`src/rtl/vol_btn_repeat.sv`:
```
// rtl/vol_btn_repeat.sv - vol-/vol+ step, hold-to-repeat and mute-combo event generator
// Optional build macro: VOL_BTN_ACCEL_EN (halves the repeat period after 8 repeat steps)
module vol_btn_repeat #(
    parameter bit BTN_ACTIVE_LOW = 1'b1,
    parameter int INITIAL_DELAY  = 12500000,
    parameter int REPEAT_PERIOD  = 2500000,
    parameter int CNT_W          = 24
) (
    input  logic       i_clk,
    input  logic       i_rst,
    input  logic       i_btn_minus,
    input  logic       i_btn_plus,
    input  logic       i_clr,
    output logic       o_step_up,
    output logic       o_step_dn,
    output logic       o_mute,
    output logic [7:0] o_delta,
    output logic       o_mute_flag,
    output logic       o_busy
);

    // Terminal counts: the counter runs 0..TC, so a pulse lands exactly N cycles after the previous one
    localparam logic [CNT_W-1:0] INIT_TC = CNT_W'(INITIAL_DELAY - 1);
    localparam logic [CNT_W-1:0] REP_TC  = CNT_W'(REPEAT_PERIOD - 1);
`ifdef VOL_BTN_ACCEL_EN
    localparam int               FAST_PERIOD = (REPEAT_PERIOD / 2 < 1) ? 1 : REPEAT_PERIOD / 2;
    localparam logic [CNT_W-1:0] FAST_TC     = CNT_W'(FAST_PERIOD - 1);
`endif

    typedef enum logic [2:0] {
        ST_IDLE,
        ST_HOLD_UP,
        ST_HOLD_DN,
        ST_REP_UP,
        ST_REP_DN,
        ST_WAIT_REL
    } state_t;

    state_t           state_q, state_d;
    logic [CNT_W-1:0] cnt_q, cnt_d;
    logic             step_up_q, step_up_d;
    logic             step_dn_q, step_dn_d;
    logic             mute_q, mute_d;
    logic [7:0]       delta_q, delta_d;
    logic             flag_q, flag_d;
    logic             busy_q;
`ifdef VOL_BTN_ACCEL_EN
    logic [3:0]       rep_cnt_q, rep_cnt_d;
`endif

    logic             p, m;
    logic             is_up, in_rep, own, other;
    logic [CNT_W-1:0] tc;
    logic [7:0]       delta_base;

    assign p = BTN_ACTIVE_LOW ? ~i_btn_plus  : i_btn_plus;
    assign m = BTN_ACTIVE_LOW ? ~i_btn_minus : i_btn_minus;

    // Next-state decision: FSM transitions, step/mute events, delta and sticky flag
    always_comb begin
        state_d   = state_q;
        cnt_d     = cnt_q;
        step_up_d = 1'b0;
        step_dn_d = 1'b0;
        mute_d    = 1'b0;
        is_up     = (state_q == ST_HOLD_UP) || (state_q == ST_REP_UP);
        in_rep    = (state_q == ST_REP_UP)  || (state_q == ST_REP_DN);
        own       = is_up ? p : m;
        other     = is_up ? m : p;
`ifdef VOL_BTN_ACCEL_EN
        rep_cnt_d = rep_cnt_q;
        if (in_rep) begin
            tc = (rep_cnt_q >= 4'd8) ? FAST_TC : REP_TC;
        end else begin
            tc = INIT_TC;
        end
`else
        tc = in_rep ? REP_TC : INIT_TC;
`endif

        case (state_q)
            ST_IDLE: begin
                if (p && m) begin
                    mute_d  = 1'b1;
                    state_d = ST_WAIT_REL;
                end else if (p) begin
                    step_up_d = 1'b1;
                    state_d   = ST_HOLD_UP;
                    cnt_d     = '0;
                end else if (m) begin
                    step_dn_d = 1'b1;
                    state_d   = ST_HOLD_DN;
                    cnt_d     = '0;
                end
            end
            ST_HOLD_UP, ST_HOLD_DN, ST_REP_UP, ST_REP_DN: begin
                // Release wins over a terminal count; a handover to the other
                // button passes through IDLE so the new press is seen fresh.
                if (!own) begin
                    state_d = ST_IDLE;
                end else if (other) begin
                    mute_d  = 1'b1;
                    state_d = ST_WAIT_REL;
                end else if (cnt_q == tc) begin
                    step_up_d = is_up;
                    step_dn_d = ~is_up;
                    cnt_d     = '0;
                    state_d   = is_up ? ST_REP_UP : ST_REP_DN;
`ifdef VOL_BTN_ACCEL_EN
                    if (!in_rep) begin
                        rep_cnt_d = 4'd1;
                    end else if (rep_cnt_q < 4'd8) begin
                        rep_cnt_d = rep_cnt_q + 4'd1;
                    end
`endif
                end else begin
                    cnt_d = cnt_q + 1'b1;
                end
            end
            ST_WAIT_REL: begin
                if (!p && !m) begin
                    state_d = ST_IDLE;
                end
            end
            default: begin
                state_d = ST_IDLE;
            end
        endcase

`ifdef VOL_BTN_ACCEL_EN
        if (state_d != ST_REP_UP && state_d != ST_REP_DN) begin
            rep_cnt_d = 4'd0;
        end
`endif

        // Clear first, then apply this cycle's step with saturation
        delta_base = i_clr ? 8'h00 : delta_q;
        delta_d    = delta_base;
        if (step_up_d && delta_base != 8'h7F) begin
            delta_d = delta_base + 8'h01;
        end else if (step_dn_d && delta_base != 8'h80) begin
            delta_d = delta_base - 8'h01;
        end

        flag_d = mute_d | (flag_q & ~i_clr);
    end

    // State, counter and registered outputs
    always_ff @(posedge i_clk) begin
        if (i_rst) begin
            state_q   <= ST_IDLE;
            cnt_q     <= '0;
            step_up_q <= 1'b0;
            step_dn_q <= 1'b0;
            mute_q    <= 1'b0;
            delta_q   <= 8'h00;
            flag_q    <= 1'b0;
            busy_q    <= 1'b0;
`ifdef VOL_BTN_ACCEL_EN
            rep_cnt_q <= 4'd0;
`endif
        end else begin
            state_q   <= state_d;
            cnt_q     <= cnt_d;
            step_up_q <= step_up_d;
            step_dn_q <= step_dn_d;
            mute_q    <= mute_d;
            delta_q   <= delta_d;
            flag_q    <= flag_d;
            busy_q    <= (state_d != ST_IDLE);
`ifdef VOL_BTN_ACCEL_EN
            rep_cnt_q <= rep_cnt_d;
`endif
        end
    end

    assign o_step_up   = step_up_q;
    assign o_step_dn   = step_dn_q;
    assign o_mute      = mute_q;
    assign o_delta     = delta_q;
    assign o_mute_flag = flag_q;
    assign o_busy      = busy_q;

endmodule

```
`config.mk`:
```
export PLATFORM = asap7
export DESIGN_NAME = vol_btn_repeat
export DESIGN_NICKNAME = d
export VERILOG_FILES = /design/src/rtl/vol_btn_repeat.sv
export SDC_FILE = /design/constraint.sdc
export NUM_CORES = 1
export LEC_CHECK = 0
export ABC_AREA = 0
export BUFFER_PORTS_ARGS = -buffer_cell BUFx2_ASAP7_75t_R
export CAP_MARGIN = 25
export CORE_UTILIZATION = 30
export CORNER = TC
export DETAILED_ROUTE_END_ITERATION = 10
export GPL_TIMING_DRIVEN = 0
export PLACE_DENSITY_LB_ADDON = 0.2
export REMOVE_ABC_BUFFERS = 1
export SLEW_MARGIN = 20
export SYNTH_ARGS = -nofsm -noshare
export SYNTH_HDL_FRONTEND = slang
export SYNTH_SLANG_ARGS = --single-unit
```
`constraint.sdc`:
```
# times in ps, capacitances in fF
create_clock -name i_clk -period 360 [get_ports i_clk]
set_input_delay 18 -clock i_clk [delete_from_list [all_inputs] [get_ports i_clk]]
set_output_delay 18 -clock i_clk [all_outputs]
set_load 0.5 [all_outputs]
```
==> Word-level counts from Yosys, hierarchy flattened <==
Cells that the tools add are included.
{ "totals": {"ff_bits": 40, "in_bits": 5, "output_inout_bits": 13, "elab_cells": 79} }
{ "op_classes": {"addsub": 3, "n_eq_ne": 12, "n_mux": 39, "bitwise": 6, "n_reduce_logical": 11} }
{ "op_table": {"columns": ["cell", "n"], "rows": [
  ["$mux 24", 7],
  ["$pmux 24 s2", 1],
  ["$add 24x1->24 const B", 1],
  ["$eq 24x24->1", 1],
  ["$mux 3", 8],
  ["$mux 8", 3],
  ["$mux 1", 16],
  ["$pmux 3 s3", 1],
  ["$add 8x1->8 const B", 1],
  ["$ne 8x7->1 const B", 1],
  ["$ne 8x8->1 const B", 1],
  ["$sub 8x1->8 const B", 1],
  ["$eq 3x2->1 const B", 2],
  ["$eq 3x3->1 const B", 2],
  ["$ne 2x2->1 const B", 3],
  ["$pmux 1 s2", 3],
  ["$reduce_and 5->1", 1],
  ["$logic_and 1x1->1", 4],
  ["$not 1->1", 4],
  ["$reduce_or 4->1", 1],
  ["$eq 3x1->1 const B", 1],
  ["$logic_not 3->1", 1],
  ["$ne 3x3->1 const B", 1],
  ["$reduce_bool 3->1", 1],
  ["other kinds (4)", 5]
]} }

==> Depth between registers and ports, before layout <==
Gate-level depths: netlist of the first run.
{ "depth": {"word_depth": 11, "depth_mapped": 9, "depth_no_buf": 7} }

==> Worst setup path before layout of the first run <==
No wires, ideal clock.
{ "synth_timing": {"path_type": "flip-flop to flip-flop", "start": "register state_q[2]", "end": "register cnt_q[9]", "setup_ps": 17.4, "arrival_time_ps": 329.6, "path_slack_ps": 12.9, "path_stages_with_launch": 9, "path_buffers": 1, "period_less_slack_ps": 347.1, "path_cell_list": "DFFHQNx1 > BUFx2 > OR2x2 > AND4x1 > NOR3x1 > OR4x1 > OR3x1 > XOR2x2 > AND2x2"} }
{ "synth_between": {"elab_chain_len": 8} }
{ "synth_lines": {"columns": ["item", "line", "rtl"], "rows": [
  ["start, declared", "39", "state_t state_q, state_d;"],
  ["start signal, assigned", "163", "state_q <= state_d;"],
  ["$eq 3x2->1 / $eq 3x3->1 (equally long branches)", "66, 67, 81", null],
  ["$logic_or 1x1->1", "67", "in_rep = (state_q == ST_REP_UP) || (state_q == ST_REP_DN);"],
  ["$mux 24", "78", "tc = in_rep ? REP_TC : INIT_TC;"],
  ["$eq 24x24->1", "104", "end else if (cnt_q == tc) begin"],
  ["$mux 24", "104", null],
  ["$mux 24", "101", "end else if (other) begin"],
  ["$mux 24", "99", "if (!own) begin"],
  ["$pmux 24 s2", "81", "case (state_q)"],
  ["end signal, assigned", "164", "cnt_q <= cnt_d;"],
  ["end, declared", "40", "logic [CNT_W-1:0] cnt_q, cnt_d;"]
]} }
Several ways; a longest one is shown, not always the timed one. The select of a mux whose other input is x is not followed.
A chain may end at the register's enable or synchronous reset.

==> Worst setup path after layout of the first run <==
{ "layout_timing": {"start": "register state_q[0]", "end": "register cnt_q[9]"} }
The elaborated chain is that of the path after synthesis.

==> metrics, run 1 <==
WL M2=roughly 300 um; synthesized area per cell=~0.12 um^2; Worst Hold Class=primary input to flip-flop; Clock Skew=around 2.9 ps; total wire length=683 um; largest buffer count on any clock path=2; GR peak layer=M2; Final min period=349.0 ps; Slew @ Worst Pin=between 100 and 150 ps; Placeable Area=about 120 um^2; CP Capture Type=flip-flop; pre-CTS WS=-58.80 ps; status=finished, final reports clean; CTS root buf=BUFx4; M3 Resource Use GR=about a tenth; Final Cycle Share=96.94%; slowest stage delay, CP=roughly 84 ps; chip height=roughly 13 um; Area Overhead vs Synth=12.87%; slowest stage cell, crit path=DFFHQNx2; critical-path cell list=INVx2 > AND4x1 > NOR3x2 > OR4x1 > OR3x1 > XOR2x2 > AND2x2; DIE WIDTH=12.93 um; Reg2Reg Depth=7; setup TNS=0 ps; number of synthesized register bits=40; Final ANT Viol Nets=0; n_diodes=0; Worst VDD drop=2.946 mV; ys async rst share=0%; gr ovfl total=0; Worst path top cell family by delay=simple AND/OR/NAND/NOR gates; largest net degree at the start of global routing=18; Buf/Inv on CP=1; Synth warnings=1; vias in the first global route=about 2.4k; Startpoint Class=flip-flop; leakage power=about 0.037 uW; Power Density=6878 nW/um^2; Mapped Cells=between 200 and 300; Rows=40; Worst Path Required=just over 400 ps; top cell type by total area after synthesis=DFFHQNx1; critical-path maximum fanout=10; gr usage total=5.252%; ranking of synthesized cells by area=DFFHQNx1, OA21x2, OR3x1; drt wl/cell=roughly 1.7 um; Top FF cell, synth=DFFHQNx1; H-tree Lvls=2; dpl hpwl=about 470 um; CTS tree=done; sequential area share after synthesis=between 30% and 40%; fin util=~34%; RSZ-0062 raised after global routing=false; Worst Hold Depth=3; first-pass GRT wire length=1136 um; Num Clock Sinks=40; count leader, synth=DFFHQNx1; WP depth=7; arrival time worst endpoint=between 300 and 400 ps; worst skew pair latency=57 ps; distinct cell type count after synthesis=30; starting density of the core=a little under a third; Worst Setup Slack, final=around 11 ps; final hold viol count=0; final net count=317; Max-Cap Viols=0; # fillers=about 600; clk slew on worst S/H paths=24 ps; IO buf count=17; die area=approximately 170 um^2; DR vias/cell=roughly 6.7; M2 Use GR=roughly 12%; M4 Use GR=1.732%; Setup CP Type=flip-flop to flip-flop; final setup vio count=0; total power draw=roughly 280 uW; Initial DRT Pass Iterations=2; routed length on M3=320 um; DR iter-0 viols=80; Yosys top cell area share=between 30% and 40%; Max Fclk=2866 MHz; Post-route DRC=0; share of layout cells above drive strength 1=about two fifths; relative slew slack=between 60 and 70%; mapped cell area=35.81 um^2; routability cong.=a little under 0.5; leading cell types by count after synthesis=DFFHQNx1, INVx1, OA21x2; Num CTS Buffers=5; Final Slew Violations=0; I/O pin total=18; routed vias=approximately 2.6k; routed wl M4=about 42 um
[per-layer routing]
metal  share of wire, %  vias up
M1                    -     1079
M2                   45     1439
M3                   47       79
M4                  6.1       14
M5                  2.3        0
M6                    0        0
M7                    0        -
[worst reg2reg max path, stage delays in order (launching register included)]
cell	delay, ps
DFFHQNx2	84
INVx2	32
AND4x1	48
NOR3x2	26
OR4x1	55
OR3x1	40
XOR2x2	36
AND2x2	19
[layout by cell type (no fill, tap or decap), drive strengths merged, types with 5 or more instances in the layout]
| cell type | count |
|---|---|
| AND2 | 18 |
| AND3 | 20 |
| AND4 | 10 |
| AND5 | 5 |
| AO21 | 8 |
| BUF | 38 |
| DFFHQN | 40 |
| INV | 29 |
| NAND2 | 6 |
| NOR2 | 13 |
| OA21 | 25 |
| OA211 | 9 |
| OAI21 | 15 |
| OR2 | 8 |
| OR3 | 21 |
| OR4 | 12 |
| OR5 | 7 |
| XOR2 | 10 |
[where the power goes]
part	leakage [uW]	internal, uW	switching [uW]	total, uW
combinational	0.0270	27.7	27.7	55.5
sequential	0.00899	137	5.77	143
clock	0.000870	35.4	44.1	79.4
[final timing paths]
kind | from | end | slack, ps
max reg2reg | state_q[0]$_SDFF_PP0_ | cnt_q[9]$_SDFFE_PP0P_ | 11
min reg2reg | o_mute_flag$_SDFF_PP0_ | o_mute_flag$_SDFF_PP0_ | 62
max | state_q[0]$_SDFF_PP0_ | cnt_q[9]$_SDFFE_PP0P_ | 11
min | i_rst | o_delta[2]$_SDFF_PP0_ | 3
[timing repair]
action                                 CTS  global route
pin swaps                                2             1
hold buffers                             3             0
setup buffers                            8             3
endpoints found under the hold margin    4             0
setup endpoints to repair               24             1
resized for setup                        5             0
[cells by family (layout without fill, tap and decap cells)]
| kind of cell | count (synthesis) | after routing | synth area share [%] |
|---|---|---|---|
| AND/OR/NAND/NOR | 123 | 123 | 33.02 |
| AO/OA/AOI/OAI | 68 | 68 | 21.58 |
| buffers and inverters | 43 | 67 | 6.555 |
| XOR/XNOR | 14 | 14 | 6.270 |
| flip-flops | 40 | 40 | 32.57 |
[state kept, by name, summed over array words and instances, names as in the netlist]
name         cells
state_q          3
o_step_dn        1
o_step_up        1
o_busy           1
o_mute_flag      1
o_delta          8
cnt_q           24
o_mute           1
[through the flow]
step	instances	hold slack, ps	area [um^2]
3_3_place_gp	371	51.13	38.30
5_1_grt	392	3.715	40.42
3_5_place_dp	371	51.56	38.30
2_1_floorplan	274	13.69	34.73
6_report	392	2.922	40.42
4_1_cts	389	1.332	40.15
[final cells by class]
class / instances / area, um^2 / share of cell area (%)
clock buffer: 7 / 0.7436 / 1.840
multi-input combinational: 205 / 21.93 / 54.26
sequential: 40 / 11.71 / 28.97
inverter: 29 / 1.283 / 3.175
timing repair buffer: 31 / 2.420 / 5.988
tap: 80 / 2.333 / 5.772
(Power assumes the default switching activity.)
==> run 2, diff against run 1 <==
Settings changed: ABC_AREA 0 to 1.
==> run 2 against run 1 <==
Compared with the run above: non-clock buffer count is 7 lower; total power up 39%; die area up 30%; register-to-register slack gained 2 ps; design area grew 30%; highest routed layer unchanged.
==> metrics, run 2 <==
I/O pin total=18; final hold viol count=0; mapped cell area=48.67 um^2; routed vias=around 3.2k; Area Overhead vs Synth=8.238%; n_diodes=0; worst skew pair latency=~60 ps; Final Slew Violations=0; Max-Cap Viols=0; Max Fclk=2882 MHz; Reg2Reg Depth=11; worst reg2reg setup slack=about 13 ps; vias in the first global route=about 3.0k; count leader, synth=INVx1; Final Cycle Share=between 90% and 100%; Initial DRT Pass Iterations=3; Worst Setup Slack, final=~13 ps; distinct cell type count after synthesis=33; die area=~220 um^2; CP Capture Type=flip-flop; gr ovfl total=0; Int Pwr=251.7 uW; worst hold start=i_btn_plus; Final min period=roughly 350 ps; max reg flops=24; routability cong.=between 0.5 and 0.6; dpl hpwl=approximately 660 um; share of layout cells above drive strength 1=between 20 and 25%; Clock Skew=~5.0 ps; Num Clock Sinks=40; register bank with the most flops=cnt_q; critical-path maximum fanout=6; DIE WIDTH=approximately 15 um; Worst Hold Class=primary input to flip-flop; Logic pwr share=a little under a third; CTS tree=done; Post-route DRC=0; Num CTS Buffers=5; DR iter-0 viols=24; Rows=between 40 and 50; Hold-fix buffers, CTS=0; Power Density=7345 nW/um^2; most common cell after layout, fill and taps aside=INVx1; relative slew slack=about three fifths; synthesized area per cell=0.1156 um^2; total wire length=~880 um; cell area after placement=roughly 50 um^2; reg-to-reg startpoint=state_q[2]$_SDFF_PP0_; chip height=roughly 15 um; final net count=between 400 and 500; leading cell types by count after synthesis=INVx1, NOR2x1, NAND2x1; # fillers=around 750; Placeable Area=~160 um^2; Worst VDD drop=1.996 mV; Worst Hold Depth=3; arrival time worst endpoint=395 ps; final setup vio count=0; Synth warnings=1; DR vias/cell=approximately 6; ys async rst share=0%; Reg power frac=about 39%; number of synthesized register bits=40; largest net degree at the start of global routing=20; most frequent cells in the layout=INVx1, NOR2x1, NAND2x1; largest buffer count on any clock path=2; gr usage total=~5.4%; leakage power=between 0.04 and 0.05 uW; H-tree Lvls=2; status=finished, final reports clean; sequential area share after synthesis=a little under a quarter; Final ANT Viol Nets=0; starting density of the core=a little under a third; Mapped Cells=around 420; WHS=approximately 4 ps; Top FF cell, synth=DFFHQNx1; IO buf count=17; cell area after layout=52.68 um^2; clk slew on worst S/H paths=between 20 and 30 ps; Net Sw Frac=34.95%; worst setup path startpoint=state_q[2]$_SDFF_PP0_; Worst Path Required=a little over 400 ps; Clk pwr share=between 30 and 40%; ranking of synthesized cells by area=DFFHQNx1, NOR2x1, NAND2x1; drt wl/cell=~1.7 um; Psw=roughly 140 uW; Slew @ Worst Pin=123.5 ps; Yosys top cell area share=23.97%; Startpoint Class=flip-flop; RSZ-0062 raised after global routing=false; first-pass GRT wire length=1455 um; top cell type by total area after synthesis=DFFHQNx1; pre-CTS WS=-61.81 ps; CTS root buf=BUFx4; Setup CP Type=flip-flop to flip-flop
==> run 2: cell count changes in the layout (fill, tap and decap cells not counted), sizes merged, moves of 10 or more <==
cell and change:
OA21 -15, AND4 -10, AOI21 +32, OAI21 +10
NAND3 +11, INV +42, NAND2 +55, AO21 +10
OR4 -11, NOR2 +52
==> run 2: timing repair <==
action	in CTS	in global routing
resized for setup	5	1
setup endpoints to repair	31	23
endpoints found under the hold margin	0	0
pin swaps	0	2
setup buffers	3	4
cloned	1	0
==> run 2: final timing paths <==
kind,end
worst max-delay path,cnt_q[22]$_SDFFE_PP0P_
worst max register to register,cnt_q[22]$_SDFFE_PP0P_
worst min register to register,cnt_q[1]$_SDFFE_PP0P_
worst min-delay path,o_mute_flag$_SDFF_PP0_
==> run 2: area by class of cell <==
class / instances / area (um^2) / area share, %
clock buffer: 7 / 1.152 / 2.187
clock inverter: 1 / 0.07290 / 0.1384
inverter: 70 / 3.353 / 6.366
multi-input combinational: 297 / 31.62 / 60.03
sequential: 40 / 11.71 / 22.23
tap: 92 / 2.683 / 5.093
timing repair buffer: 24 / 2.085 / 3.958
==> run 2: routing by layer <==
metal	routed length, um	track usage [%]	vias to the layer above
M7	0	0	-
M2	416	13.26	1740
M5	26	2.027	0
M3	401	9.796	82
M6	0	0	0
M4	36	1.278	20
M1	-	-	1355
==> run 2: kinds of logic (layout without fill, tap and decap cells) <==
logic type / Yosys count / count (layout) / share of synthesized area [%]
flip-flops: 40 / 40 / 23.97
XOR/XNOR: 12 / 12 / 3.954
AO/OA/AOI/OAI: 89 / 90 / 20.16
buffers and inverters: 85 / 102 / 11.26
AND/OR/NAND/NOR: 195 / 195 / 40.65
==> run 2: critical path: stages, from the launching register on <==
cell and delay (ps):
DFFHQNx2 85, INVx6 18, NAND2x2 11, AOI21x1 18, NOR2x1 23, NOR2x1 21, NAND2x1 19, AO21x2 42
BUFx6f 26, OR3x1 35, AND2x4 25, NOR2x2 9
==> run 2: power groups by stage <==
stage	Sequential (uW)	Combinational, uW	Clock [uW]
6_report	150	120	117
5_1_grt	150	127	123
4_1_cts	150	119	119
3_5_place_dp	155	110	0
3_3_place_gp	155	109	0
2_1_floorplan	155	89.2	0
==> run 2: metrics by stage <==
stage | setup TNS [ps] | total power (uW) | std cells | util [%]
after floorplan | -56.38 | 243.8 | 406 | -
after global placement | -887.2 | 264.9 | 515 | 32.00
after detailed placement | -870.9 | 265.2 | 515 | 32.00
after CTS | 0 | 387.8 | 527 | 33.12
after global routing | 0 | 400.8 | 531 | 33.42
final | 0 | 386.9 | 531 | 33.42
